## src/rtl/mic_pkg.sv

```systemverilog
// mic_pkg: shared constants, types and helpers for the PDM microphone receiver
package mic_pkg;

    typedef enum logic {
        EDGE_RISE = 1'b0,
        EDGE_FALL = 1'b1
    } edge_sel_e;

    localparam logic signed [1:0] PDM_ONE  = 2'sb01;
    localparam logic signed [1:0] PDM_ZERO = 2'sb11;

    function automatic int cic_width(input int order, input int decim);
        return order * $clog2(decim) + 2;
    endfunction

endpackage

```

## src/rtl/mic_cic_decim.sv

```systemverilog
// mic_cic_decim: CIC decimator turning per-bit strobes into truncated signed PCM results
module mic_cic_decim
    import mic_pkg::*;
#(
    parameter int DECIM     = 64,
    parameter int ORDER     = 3,
    parameter int OUT_WIDTH = 16
) (
    input  logic                 clk_board,
    input  logic                 rst_n,
    input  logic                 clear,
    input  logic                 strobe,
    input  logic                 bit_in,
    output logic [OUT_WIDTH-1:0] result,
    output logic                 result_strobe
);

    localparam int CIC_W = cic_width(ORDER, DECIM);
    localparam int DW    = $clog2(DECIM);

    logic signed [1:0] x;
    logic [CIC_W-1:0]  x_ext;
    logic [CIC_W-1:0]  latched;
    logic [CIC_W-1:0]  y;
    logic [DW-1:0]     decim_cnt;
    logic              go;

    assign x     = bit_in ? PDM_ONE : PDM_ZERO;
    assign x_ext = {{(CIC_W - 2){x[1]}}, x};

    genvar g;
    for (g = 0; g < ORDER; g++) begin : stg
        logic [CIC_W-1:0] integ, integ_nxt, dly, comb_in, comb_out;
        if (g == 0) begin : first
            assign integ_nxt = integ + x_ext;
            assign comb_in   = latched;
        end else begin : rest
            assign integ_nxt = integ + stg[g-1].integ_nxt;
            assign comb_in   = stg[g-1].comb_out;
        end
        assign comb_out = comb_in - dly;
        // integrator advances per strobe; comb delay captures its input once per decimated result
        always_ff @(posedge clk_board or negedge rst_n)
            if (!rst_n) begin
                integ <= '0;
                dly   <= '0;
            end else if (clear) begin
                integ <= '0;
                dly   <= '0;
            end else begin
                if (strobe) integ <= integ_nxt;
                if (go) dly <= comb_in;
            end
    end

    // window counter; the last strobe of a window latches the final integrator and fires the combs next cycle
    always_ff @(posedge clk_board or negedge rst_n)
        if (!rst_n) begin
            decim_cnt <= '0;
            latched   <= '0;
            go        <= 1'b0;
        end else if (clear) begin
            decim_cnt <= '0;
            latched   <= '0;
            go        <= 1'b0;
        end else begin
            go <= strobe && &decim_cnt;
            if (strobe) decim_cnt <= decim_cnt + 1'b1;
            if (strobe && &decim_cnt) latched <= stg[ORDER-1].integ_nxt;
        end

    assign y             = stg[ORDER-1].comb_out;
    assign result        = y[CIC_W-1 -: OUT_WIDTH];
    assign result_strobe = go;

    if (OUT_WIDTH < CIC_W) begin : g_lsb
        logic unused_lsb;
        assign unused_lsb = ^y[CIC_W-OUT_WIDTH-1:0];
    end

endmodule

```

## src/rtl/mic_pdm_rx.sv

```systemverilog
// mic_pdm_rx: PDM mic receiver - bit clock generation, bit capture, CIC decimation, PCM stream output
module mic_pdm_rx
    import mic_pkg::*;
#(
    parameter int DIV_FACTOR  = 10,
    parameter int DECIM       = 64,
    parameter int ORDER       = 3,
    parameter int OUT_WIDTH   = 16,
    parameter int SAMPLE_EDGE = 0
) (
    input  logic                 clk_board,
    input  logic                 rst_n,
    input  logic                 en,
    output logic                 pdm_clk,
    input  logic                 pdm_data,
    output logic [OUT_WIDTH-1:0] pcm_data,
    output logic                 pcm_valid,
    input  logic                 pcm_ready,
    output logic                 overflow
);

    localparam edge_sel_e EDGE = (SAMPLE_EDGE != 0) ? EDGE_FALL : EDGE_RISE;
    localparam int CW = $clog2(DIV_FACTOR);
    localparam int WW = $clog2(ORDER + 1);

    logic                 en_s1, en_sync, en_prev, d_s1, d_sync;
    logic                 cnt_done, strobe, res_stb, accept, blocked;
    logic [CW-1:0]        div_cnt;
    logic [WW-1:0]        warm;
    logic [OUT_WIDTH-1:0] res;

    // two-flop synchronisers for en and pdm_data, plus en history for rise detection
    always_ff @(posedge clk_board or negedge rst_n)
        if (!rst_n) {en_s1, en_sync, en_prev, d_s1, d_sync} <= '0;
        else {en_s1, en_sync, en_prev, d_s1, d_sync} <= {en, en_s1, en_sync, pdm_data, d_s1};

    assign cnt_done = div_cnt == CW'(DIV_FACTOR - 1);
    assign strobe   = en_sync && cnt_done && (pdm_clk == (EDGE == EDGE_RISE));

    // bit-clock divider: pdm_clk toggles every DIV_FACTOR cycles, parked low while disabled
    always_ff @(posedge clk_board or negedge rst_n)
        if (!rst_n) begin
            div_cnt <= '0;
            pdm_clk <= 1'b0;
        end else if (!en_sync) begin
            div_cnt <= '0;
            pdm_clk <= 1'b0;
        end else begin
            div_cnt <= cnt_done ? '0 : div_cnt + 1'b1;
            pdm_clk <= pdm_clk ^ cnt_done;
        end

    mic_cic_decim #(
        .DECIM    (DECIM),
        .ORDER    (ORDER),
        .OUT_WIDTH(OUT_WIDTH)
    ) u_cic (
        .clk_board    (clk_board),
        .rst_n        (rst_n),
        .clear        (!en_sync),
        .strobe       (strobe),
        .bit_in       (d_sync),
        .result       (res),
        .result_strobe(res_stb)
    );

    assign accept  = en_sync && res_stb && warm == WW'(ORDER);
    assign blocked = pcm_valid && !pcm_ready;

    // warm-up discard, output holding register and sticky overflow
    always_ff @(posedge clk_board or negedge rst_n)
        if (!rst_n) begin
            warm      <= '0;
            pcm_data  <= '0;
            pcm_valid <= 1'b0;
            overflow  <= 1'b0;
        end else begin
            if (en_sync && !en_prev) overflow <= 1'b0;
            else if (accept && blocked) overflow <= 1'b1;
            if (!en_sync) begin
                warm      <= '0;
                pcm_data  <= '0;
                pcm_valid <= 1'b0;
            end else begin
                if (res_stb && warm != WW'(ORDER)) warm <= warm + 1'b1;
                if (accept && !blocked) begin
                    pcm_data  <= res;
                    pcm_valid <= 1'b1;
                end else if (pcm_valid && pcm_ready) begin
                    pcm_valid <= 1'b0;
                end
            end
        end

endmodule
```

## config.mk

```make
export PLATFORM = ihp-sg13g2
export DESIGN_NAME = mic_pdm_rx
export DESIGN_NICKNAME = d
export VERILOG_FILES = /design/src/rtl/mic_pkg.sv /design/src/rtl/mic_cic_decim.sv /design/src/rtl/mic_pdm_rx.sv
export SDC_FILE = /design/constraint.sdc
export NUM_CORES = 1
export LEC_CHECK = 0
export BUFFER_PORTS_ARGS = -buffer_cell sg13g2_buf_1
export CELL_PAD_IN_SITES_DETAIL_PLACEMENT = 0
export CELL_PAD_IN_SITES_GLOBAL_PLACEMENT = 1
export CORE_ASPECT_RATIO = 0.6
export CORE_UTILIZATION = 54
export CTS_CLUSTER_DIAMETER = 30
export CTS_CLUSTER_SIZE = 8
export DETAILED_ROUTE_END_ITERATION = 12
export GPL_ROUTABILITY_DRIVEN = 0
export GPL_TIMING_DRIVEN = 0
export PLACE_DENSITY_LB_ADDON = 0.05
export RECOVER_POWER = 50
export SLEW_MARGIN = 20
export SYNTH_ARGS = -nofsm -noshare
export SYNTH_HDL_FRONTEND = slang
export SYNTH_SLANG_ARGS = --single-unit
export TNS_END_PERCENT = 1
```

## constraint.sdc

```tcl
create_clock -name clk_board -period 7.2 [get_ports clk_board]
set_input_delay 0 -clock clk_board [delete_from_list [all_inputs] [get_ports clk_board]]
set_output_delay 0 -clock clk_board [all_outputs]
set_load 0.01 [all_outputs]
```

==> out/results.tsv, run 1 <==
stage	metric	value	unit
flow_run	maxCapViolations	0	
power_and_ir_drop	leakage	1180	nW
floorplanning	die_w	306	um
floorplanning	num_io_pins	24	
run_status	violations	fanout limit	
layout	fin_nets	1928	
critical_path	r2r_cells	28	
layout	fin_util	61.1	%
logic_synthesis	syn_avg_cell_area	13.5	um2
layout	finalNonFillerCells	1936	
clock_tree	cts_tree	built	
critical_path	cp.required	7.46	ns
drt	wl_metal3	30000	um
critical_path	path_class	reg2reg	
critical_path	crit_path_end	u_cic.stg[2].integ[18]$_DFFE_PN0P_	
drt	drt-initial-drc-count	501	
layout	mostFrequentLayoutCells	281 x buf_1, 240 x nor2_1, 199 x nand2_1	
layout	area_delta_synth_final	10.3	%
sta	setup_viol	0	
sta	worst_clock_skew	0.00779	ns
floorplanning	initial_core_util	55.4	%
floorplanning	n_tap_cell	0	
power_and_ir_drop	clkPwrFrac	41.9	%
critical_path	arrival	4.91	ns
drt	ant_nets	0	
global_routing	grt_max_degree	17	
global_routing	grt_pass1_wl	81100	um
power_and_ir_drop	p_comb_share	3.5	%
layout	diodes	0	
sta	fmax	215	MHz
worst_hold_path	hold_class	in2reg	
place	place_ws	2.71	ns
drt	drcViolationCount	0	
power_and_ir_drop	internal_power	2.02	mW
power_and_ir_drop	irDropWorstVdd	3.13	mV
critical_path	max_stage_delay	0.32	ns
floorplanning	num_rows	42	
sta	drv_fanout	1	
clock_tree	htreeDepth	5	
sta	slew_headroom	80.7	%
sta	layout_worst_path_cycle_share	64.6	%
sta	rsz0062_at_grt	no	
sta	setup_tns	0	ns
place	placed_area	24600	um2
global_routing	grtUsagemetal2	21.6	%
clock_tree	clk_latency	0.38	ns
worst_hold_path	hp-start	pdm_data	
logic_synthesis	post-synth-top-area-cell	dfrbpq_1	
sta	setup_ws	2.55	ns
power_and_ir_drop	switching_power	0.412	mW
logic_synthesis	ys_seq_area_share	36.5	%
sta	timing.hold.ws	0.0751	ns
layout	layout-drive-gt1-share	5.68	%
clock_tree	postCtsResizedCells	0	
clock_tree	numCtsBuffers	49	
place	hpwl	42200	um
critical_path	startpoint	u_cic.stg[0].integ[2]$_DFFE_PN0P_	
global_routing	globalRouteOverflowTotal	0	
logic_synthesis	yosysTopAreaCellShare	36.5	%
clock_tree	cts.hold.buffers_added	3	
power_and_ir_drop	p_per_area	93.0	nW/um2
drt	wl_per_cell	27.4	um
critical_path	critPathMaxFanout	8	
drt	vias	11709	
logic_synthesis	synth_seq_cells	177	
logic_synthesis	synthCells	1758	
sta	tightestPinTransition	0.484	ns
clock_tree	cts_buffer_depth	3	
place	placedCellCount	1869	
critical_path	slowest_stage	a221oi_1	
floorplanning	die-area	60400	um2
drt	wl	53000	um
clock_tree	path_clk_slew	0.03	ns
global_routing	antenna_found_initial	0	
floorplanning	core-area	42900	um2
layout	mostFrequentLayoutCell	buf_1	
global_routing	track_usage	11.6	%
critical_path	crit_top_cell	o21ai_1	
logic_synthesis	synth-main-ff-cell	dfrbpq_1	
logic_synthesis	yosys_warnings	1	
global_routing	metal3_usage	24.0	%
logic_synthesis	ys_types	37	
critical_path	critPathCaptureType	flop	
critical_path	r2r-end	u_cic.stg[2].integ[18]$_DFFE_PN0P_	
critical_path	crit_path_start_kind	flop	
drt	dr_wl_metal4	721	um
sta	fin_crit	4.65	ns
power_and_ir_drop	p_sw_share	16.9	%
clock_tree	cts_root_buf	buf_8	
power_and_ir_drop	seq_power_share	54.7	%
logic_synthesis	syn_area	23800	um2
critical_path	regToRegSetupSlack	2.55	ns
floorplanning	die_h	197	um
sta	hold_viol_final	0	
run_status	status	complete, but fails checks	
global_routing	top_usage_layer	Metal3	
layout	final_cell_area	26200	um2
critical_path	r2r-start	u_cic.stg[0].integ[2]$_DFFE_PN0P_	
logic_synthesis	syn_nets	1763	
power_and_ir_drop	p_total	2.44	mW
drt	viasPerCell	6.05	
clock_tree	cts_sinks	177	
global_routing	grt_pass1_vias	12064	
sta	report.final.slew_viol_count	0	
clock_tree	cts_setup_buffers	0	
logic_synthesis	ys_top_cells_by_area	dfrbpq_1 37%, xnor2_1 10%, nor2_1 7.3%, nand2_1 6.1%, a21oi_1 5.8%	
place	io_buffers	23	
drt	drt_pass1_iterations	4	
global_routing	use_metal4	0.136	%
drt	wirelength_metal2	22000	um
synthesized netlist by cell type, types with 3 or more instances:
library cell  number
buf_4             14
nand4_1           17
and2_1            36
nand2_1          199
nor3_2             3
and3_1            13
nor2b_1           26
a21oi_1          151
nand2b_1          30
a21oi_2            5
nor3_1            43
or2_1             34
mux2_1            20
nor4_1             6
nand3_1           59
a221oi_1          30
or4_1              5
dfrbpq_1         177
a22oi_1           14
xnor2_1          165
nor2_1           240
buf_1            170
o21ai_1          107
xor2_1            55
buf_8              7
inv_1             67
or3_1             11
buf_2             24
a21o_1            14
and4_1             6
final cells by class:
type,instances,area (um2)
Fill cell,2303,16700
Multi-Input combinational cell,1299,12900
Timing Repair Buffer,114,855
Buffer,215,1820
Inverter,67,365
Clock buffer,49,1500
Sequential cell,177,8670
Clock inverter,15,81.6
worst max-delay path, delay by kind of cell (launching register included):
kind / cells / cell delay [ns]
flops: 1 / 0.19
mux: 2 / 0.30
simple gates: 6 / 0.89
xor+xnor: 3 / 0.48
compound gates: 11 / 1.88
buf+inv: 6 / 0.81
flip-flops by register name, indices dropped and copies added, names as in the netlist:
name,cells
u_cic.stg.dly,60
u_cic.stg.integ,60
u_cic.latched,20
pcm_data,16
u_cic.decim_cnt,6
div_cnt,4
warm,2
d_s1,1
d_sync,1
en_prev,1
en_s1,1
en_sync,1
overflow,1
pcm_valid,1
pdm_clk,1
u_cic.result_strobe,1
power groups by stage:
stage,clock network [mW],registers [mW],logic (mW)
after detailed placement,0,1.34,0.0826
final,1.02,1.33,0.0846
after global routing,1.06,1.33,0.0921
after floorplan,0,1.35,0.0417
after CTS,1.02,1.33,0.0840
after global placement,0,1.36,0.0720
how the worst min path moves through the flow:
| stage | end | depth (start not counted) |
|---|---|---|
| after floorplan | d_s1$_DFF_PN0_ | 0 |
| after global placement | d_s1$_DFF_PN0_ | 1 |
| after detailed placement | d_s1$_DFF_PN0_ | 1 |
| after CTS | d_s1$_DFF_PN0_ | 2 |
| after global routing | d_s1$_DFF_PN0_ | 2 |
| final | d_s1$_DFF_PN0_ | 2 |
per-layer routing:
layer   part of all wire [%]  vias to the layer above
Metal2                    42                     5326
Metal4                   1.4                       14
Metal1                     -                     6198
Metal5                  0.59                        -
Metal3                    57                      171
cell families (layout without fill, tap and decap cells):
group	Yosys count	after routing	share of synthesized area [%]
xor+xnor	220	220	13.4
buf+inv	282	460	9.20
flops	177	177	36.5
simple gates	737	737	25.9
mux	20	20	1.53
compound gates	322	322	13.4
(Power assumes the default switching activity.)
==> run 2, diff against run 1 <==
--- a/config.mk
+++ b/config.mk
@@ -9,7 +9,7 @@
 export CELL_PAD_IN_SITES_DETAIL_PLACEMENT = 0
 export CELL_PAD_IN_SITES_GLOBAL_PLACEMENT = 1
 export CORE_ASPECT_RATIO = 0.6
-export CORE_UTILIZATION = 54
+export CORE_UTILIZATION = 50
 export CTS_CLUSTER_DIAMETER = 30
 export CTS_CLUSTER_SIZE = 8
 export DETAILED_ROUTE_END_ITERATION = 12
==> constraint.sdc (replaced) <==
create_clock -name clk_board -period 4.3 [get_ports clk_board]
set_input_delay 0 -clock clk_board [delete_from_list [all_inputs] [get_ports clk_board]]
set_output_delay 0 -clock clk_board [all_outputs]
set_load 0.01 [all_outputs]
==> run 2 against run 1 <==
The run still ends with fanout limit unresolved. Clock power increased by 130%. Non-clock buffer count increased by 31. Clock skew about the same. Core utilization decreased by 2.6 points. Cell area increased by 4.3%. Via count increased by 0.54%. Die area increased by 6.8%. Setup slack got worse by 2.4 ns. Routed wire length increased by 2.4%. Sequential power increased by 68%. Clock-buffer cell count unchanged. Power increased by 93%. Critical endpoint is now pcm_data[15]$_DFFE_PN0P_.
==> out/results.tsv, run 2 (same netlist as run 1, synthesis figures left out) <==
stage	metric	value	unit	change
clock_tree	htreeDepth	5		unchanged
power_and_ir_drop	irDropWorstVdd	6.19	mV	+98%
clock_tree	clk_latency	0.30	ns	-0.08 ns
floorplanning	num_rows	44		+4.8%
drt	drt-initial-drc-count	440		-12%
drt	top_layer_used	Metal5		
worst_hold_path	hp-start	pdm_data		
drt	wl	54300	um	+2.4%
clock_tree	cts_root_buf	buf_16		
sta	setup_tns	0	ns	unchanged
drt	drt_pass1_iterations	5		+1
drt	dr_wl_metal4	852	um	+18%
critical_path	max_stage_delay	0.22	ns	-0.10 ns
sta	setup_viol	0		unchanged
floorplanning	die_w	316	um	+3.5%
critical_path	r2r-start	u_cic.latched[1]$_DFFE_PN0P_		
layout	mostFrequentLayoutCells	302 x buf_1, 240 x nor2_1, 199 x nand2_1		
critical_path	critPathCaptureType	flop		
sta	fmax	243	MHz	+13%
drt	wl_metal3	30400	um	+1.5%
floorplanning	die-area	64500	um2	+6.8%
layout	regArea	8670	um2	about the same
floorplanning	n_tap_cell	0		unchanged
run_status	violations	fanout limit		
global_routing	grt_max_degree	17		unchanged
floorplanning	initial_core_util	50.9	%	-4.5 points
layout	largestRegisters	u_cic.stg.dly (60), u_cic.stg.integ (60), u_cic.latched (20)		
critical_path	arrival	4.28	ns	-0.63 ns
sta	slew_headroom	84.9	%	+4.2 points
layout	mostFrequentLayoutCell	buf_1		
sta	report.final.slew_viol_count	0		unchanged
floorplanning	die_h	204	um	+3.2%
layout	layout-drive-gt1-share	6.76	%	+1.1 points
run_status	status	complete, but fails checks		
drt	wirelength_metal2	22700	um	+3.2%
layout	fin_nets	1959		+1.6%
critical_path	startpoint	u_cic.latched[1]$_DFFE_PN0P_		
clock_tree	cts_sinks	177		unchanged
drt	ant_nets	0		unchanged
layout	nFillCells	2601		+13%
critical_path	crit_top_cell	buf_4		
floorplanning	core-area	46700	um2	+8.9%
critical_path	crit_path_end	pcm_data[15]$_DFFE_PN0P_		
global_routing	grt_pass1_vias	12018		-0.38%
critical_path	regToRegSetupSlack	0.18	ns	-2.37 ns
floorplanning	num_io_pins	24		unchanged
power_and_ir_drop	p_per_area	173	nW/um2	+85%
layout	multi_input_area	13000	um2	+0.53%
critical_path	slowest_stage	a221oi_1		
sta	timing.hold.ws	0.159	ns	+0.0836 ns
layout	diodes	0		unchanged
drt	drcViolationCount	0		unchanged
power_and_ir_drop	leakage	1370	nW	+16%
sta	fin_crit	4.12	ns	-0.530 ns
critical_path	crit_path_start_kind	flop		
place	io_buffers	23		unchanged
clock_tree	numCtsBuffers	49		unchanged
drt	wl_per_cell	27.6	um	+0.78%
layout	area_delta_synth_final	15.0	%	
critical_path	cp.required	4.46	ns	-3.00 ns
global_routing	grt_pass1_wl	81600	um	+0.66%
sta	worst_clock_skew	0.00787	ns	+0.0000774 ns
power_and_ir_drop	p_total	4.71	mW	+93%
clock_tree	cts_tree	built		
sta	drv_fanout	1		unchanged
critical_path	r2r-end	pcm_data[15]$_DFFE_PN0P_		
global_routing	globalRouteOverflowTotal	0		unchanged
sta	rsz0062_at_grt	yes		
place	hpwl	42900	um	+1.6%
global_routing	antenna_found_initial	0		unchanged
clock_tree	cts_buffer_depth	3		unchanged
clock_tree	path_clk_slew	0.02	ns	about the same
sta	layout_worst_path_cycle_share	95.8	%	+31 points
flow_run	maxCapViolations	0		unchanged
critical_path	path_class	reg2reg		
drt	viasPerCell	5.98		-1.0%
sta	tightestPinTransition	0.379	ns	-0.106 ns
drt	vias	11772		+0.54%
global_routing	track_usage	11.0	%	-0.61 points
sta	hold_viol_final	0		unchanged
worst_hold_path	hold_class	in2reg		
critical_path	critPathMaxFanout	8		unchanged
critical_path	r2r_cells	31		+11%
[run 2: layout make-up]
cell class                 count  area share, %
timing repair buffer         146           4.29
clock inverter                15          0.299
sequential                   177           31.8
multi-input combinational   1299           47.5
inverter                      67           1.34
clock buffer                  49           8.14
buffer                       214           6.72
[run 2: report_power, final]
group / internal, mW / switching, mW
registers: 2.23 / 0.000699
logic: 0.0434 / 0.101
clock network: 1.66 / 0.671
[run 2: stage by stage]
step | setup WS, ns | cell area [um2] | util, % | cells
2_1_floorplan | 0.684 | 23800 | - | 1758
3_3_place_gp | -0.530 | 23900 | 51.2 | 1781
3_5_place_dp | -0.177 | 24600 | 52.6 | 1868
4_1_cts | -0.0356 | 26900 | 57.7 | 1938
5_1_grt | -0.0982 | 27300 | 58.5 | 1967
6_report | 0.182 | 27300 | 58.5 | 1967
[run 2: how the worst min path moves through the flow]
| stage | to | cells past startpoint | slack (ns) |
|---|---|---|---|
| floorplan | d_s1$_DFF_PN0_ | 0 | 0.03 |
| global placement | d_s1$_DFF_PN0_ | 1 | 0.08 |
| detailed placement | d_s1$_DFF_PN0_ | 1 | 0.09 |
| CTS | d_s1$_DFF_PN0_ | 2 | 0.11 |
| global route | d_s1$_DFF_PN0_ | 2 | 0.13 |
| finish | d_s1$_DFF_PN0_ | 2 | 0.16 |
[run 2: timing repair]
action | CTS | global route
setup endpoints to repair | 6 | 9
gates resized for setup | 2 | 23
endpoints found under the hold margin | 4 | 0
setup buffers | 3 | 30
pin swaps | 4 | 29
gates cloned | 0 | 0
hold buffers | 3 | 0
[run 2: worst max-delay path, delay by kind of cell (launching register included)]
kind,cells,cell delay (ns)
and+or+nand+nor,10,1.18
DFF,1,0.17
buffers and inverters,9,1.04
xor gates and xnor gates,2,0.25
AOI/OAI and AO/OA,10,1.35
[run 2: metal layers]
| metal | GRT usage (%) | up-vias |
|---|---|---|
| Metal1 | - | 6244 |
| Metal5 | 0.220 | - |
| Metal3 | 23.0 | 173 |
| Metal4 | 0.0330 | 4 |
| Metal2 | 20.3 | 5351 |
==> run 3, diff against run 2 <==
==> constraint.sdc (replaced) <==
create_clock -name clk_board -period 4.7 [get_ports clk_board]
set_input_delay 0 -clock clk_board [delete_from_list [all_inputs] [get_ports clk_board]]
set_output_delay 0 -clock clk_board [all_outputs]
set_load 0.01 [all_outputs]
==> run 3 against run 2 <==
Cell area fell by 1.2%. Highest routed layer unchanged. Routed wire length fell by 0.80%. Worst hold slack improved by 0.00075 ns. Power fell by 8.5%. Sequential power fell by 9%. Global-route usage barely moved. Non-clock buffer count fell by 23. Sequential share of layout area rose by 0.39 points. Sequential cell count did not move. The flow still finishes with violations (fanout limit). First-iteration DRC count rose by 9.3%.
==> out/results.tsv, run 3 (same netlist as run 1, synthesis figures left out) <==
stage	metric	value	unit	change
critical_path	path_depth	29		-6.5%
critical_path	slowest_stage	a221oi_1		
critical_path	r2r-end	pcm_data[15]$_DFFE_PN0P_		
critical_path	crit_path_end	pcm_data[15]$_DFFE_PN0P_		
drt	viasPerCell	6.05		+1.0%
critical_path	r2r-start	u_cic.latched[1]$_DFFE_PN0P_		
critical_path	cp.required	4.86	ns	+0.40 ns
sta	setup_viol	0		unchanged
critical_path	max_stage_delay	0.34	ns	+0.12 ns
layout	diodes	0		unchanged
layout	largestRegisters	u_cic.stg.dly (60), u_cic.stg.integ (60), u_cic.latched (20)		
worst_hold_path	hold_class	in2reg		
drt	wl	53900	um	-0.80%
power_and_ir_drop	p_per_area	160	nW/um2	-7.4%
floorplanning	n_tap_cell	0		unchanged
sta	worst_clock_skew	0.00799	ns	+0.000124 ns
layout	mostFrequentLayoutCells	284 x buf_1, 240 x nor2_1, 199 x nand2_1		
floorplanning	initial_core_util	50.9	%	unchanged
layout	fin_util	57.8	%	-0.72 points
global_routing	grt_pass1_vias	12005		-0.11%
clock_tree	numCtsBuffers	49		unchanged
place	placed_area	24600	um2	unchanged
critical_path	crit_top_cell	a221oi_1		
critical_path	critPathMaxFanout	8		unchanged
clock_tree	htreeDepth	5		unchanged
power_and_ir_drop	p_total	4.31	mW	-8.5%
floorplanning	num_rows	44		unchanged
clock_tree	cts_root_buf	buf_16		
sta	setup_ws	0.278	ns	+0.0955 ns
sta	fmax	226	MHz	-6.9%
global_routing	antenna_found_initial	0		unchanged
layout	area_delta_synth_final	13.6	%	
drt	drcViolationCount	0		unchanged
clock_tree	cts_sinks	177		unchanged
sta	fin_crit	4.42	ns	+0.305 ns
place	hpwl	42900	um	unchanged
layout	multi_input_area	12900	um2	-0.53%
drt	drt_pass1_iterations	5		unchanged
critical_path	arrival	4.58	ns	+0.30 ns
clock_tree	cts_tree	built		
critical_path	crit_path_start_kind	flop		
drt	drt-initial-drc-count	481		+9.3%
floorplanning	die_w	316	um	unchanged
critical_path	r2r_cells	29		-6.5%
critical_path	cp_top_family	simple AND/OR/NAND/NOR gates		
layout	layout-drive-gt1-share	5.92	%	-0.85 points
floorplanning	core-area	46700	um2	unchanged
critical_path	critPathCaptureType	flop		
layout	fin_nets	1936		-1.2%
run_status	status	complete, but fails checks		
sta	slew_headroom	83.5	%	-1.4 points
global_routing	globalRouteOverflowTotal	0		unchanged
drt	wl_metal3	30200	um	-0.62%
sta	drv_fanout	1		unchanged
drt	dr_wl_metal4	1050	um	+23%
floorplanning	die-area	64500	um2	unchanged
power_and_ir_drop	irDropWorstVdd	5.67	mV	-8.5%
place	io_buffers	23		unchanged
layout	regArea	8670	um2	about the same
layout	nFillCells	2601		unchanged
layout	final_cell_area	27000	um2	-1.2%
sta	hold_viol_final	0		unchanged
power_and_ir_drop	leakage	1380	nW	+1.4%
layout	mostFrequentLayoutCell	buf_1		
critical_path	cp.buffers_inverters	7		-2
drt	wirelength_metal2	22200	um	-2.3%
floorplanning	die_h	204	um	unchanged
run_status	violations	fanout limit		
place	place_ws	0.223	ns	+0.400 ns
sta	report.final.slew_viol_count	0		unchanged
clock_tree	clk_latency	0.30	ns	about the same
drt	vias	11754		-0.15%
global_routing	grt_max_degree	17		unchanged
global_routing	grt_pass1_wl	81600	um	about the same
clock_tree	path_clk_slew	0.02	ns	about the same
drt	wl_per_cell	27.7	um	+0.38%
sta	tightestPinTransition	0.414	ns	+0.0352 ns
critical_path	path_class	reg2reg		
critical_path	startpoint	u_cic.latched[1]$_DFFE_PN0P_		
flow_run	maxCapViolations	0		unchanged
global_routing	track_usage	11.0	%	about the same
sta	layout_worst_path_cycle_share	94.1	%	-1.7 points
critical_path	regToRegSetupSlack	0.28	ns	+0.10 ns
drt	ant_nets	0		unchanged
floorplanning	num_io_pins	24		unchanged
clock_tree	cts_buffer_depth	3		unchanged
-- run 3: changes by cell type in the layout (fill, tap and decap cells not counted), sizes merged --
cell and change:
buf -23
-- run 3: worst reg2reg max path: cells and delay by family (launching register included) --
kind | cells | stage delay [ns]
xor+xnor | 1 | 0.11
flops | 1 | 0.17
compound gates | 10 | 1.53
buf+inv | 7 | 0.79
simple gates | 11 | 1.69
-- run 3: area by class of cell --
class	count	area share, %
plain buffers	215	6.75
multi-input cells	1299	47.8
clock buffers	49	8.24
flip-flops and latches	177	32.1
inverters	67	1.35
clock inverters	15	0.303
repair buffers	122	3.42
-- run 3: how the worst min path moves through the flow --
stage                   from              to  slack, ns  depth (start not counted)
global route        pdm_data  d_s1$_DFF_PN0_       0.13                          2
finish              pdm_data  d_s1$_DFF_PN0_       0.16                          2
CTS                 pdm_data  d_s1$_DFF_PN0_       0.11                          2
global placement    pdm_data  d_s1$_DFF_PN0_       0.08                          1
floorplan           pdm_data  d_s1$_DFF_PN0_       0.03                          0
detailed placement  pdm_data  d_s1$_DFF_PN0_       0.09                          1
-- run 3: stage by stage --
stage / std cells / TNS [ns] / hold slack [ns]
final: 1944 / 0 / 0.159
after global routing: 1944 / -0.000865 / 0.134
after CTS: 1935 / 0 / 0.107
after detailed placement: 1868 / 0 / 0.0852
after global placement: 1781 / -6.65 / 0.0843
after floorplan: 1758 / 0 / 0.0322
-- run 3: what timing repair did --
action	4_1_cts	5_1_grt
hold buffers	3	0
setup buffers	0	9
endpoints found under the setup margin	0	5
resized for setup	0	1
hold endpoints to repair	4	0
-- run 3: power by group --
part | total [mW] | internal, mW | switching [mW]
Clock | 2.14 | 1.52 | 0.614
Sequential | 2.04 | 2.04 | 0.000643
Combinational | 0.130 | 0.0380 | 0.0918
Total | 4.31 | 3.60 | 0.707
-- run 3: metal layers --
layer / track usage (%) / vias to the layer above / part of all wire [%]
Metal3: 23.0 / 212 / 56
Metal5: 0.220 / - / 0.70
Metal2: 20.3 / 5327 / 41
Metal4: 0.0330 / 12 / 2.0
Metal1: - / 6203 / -
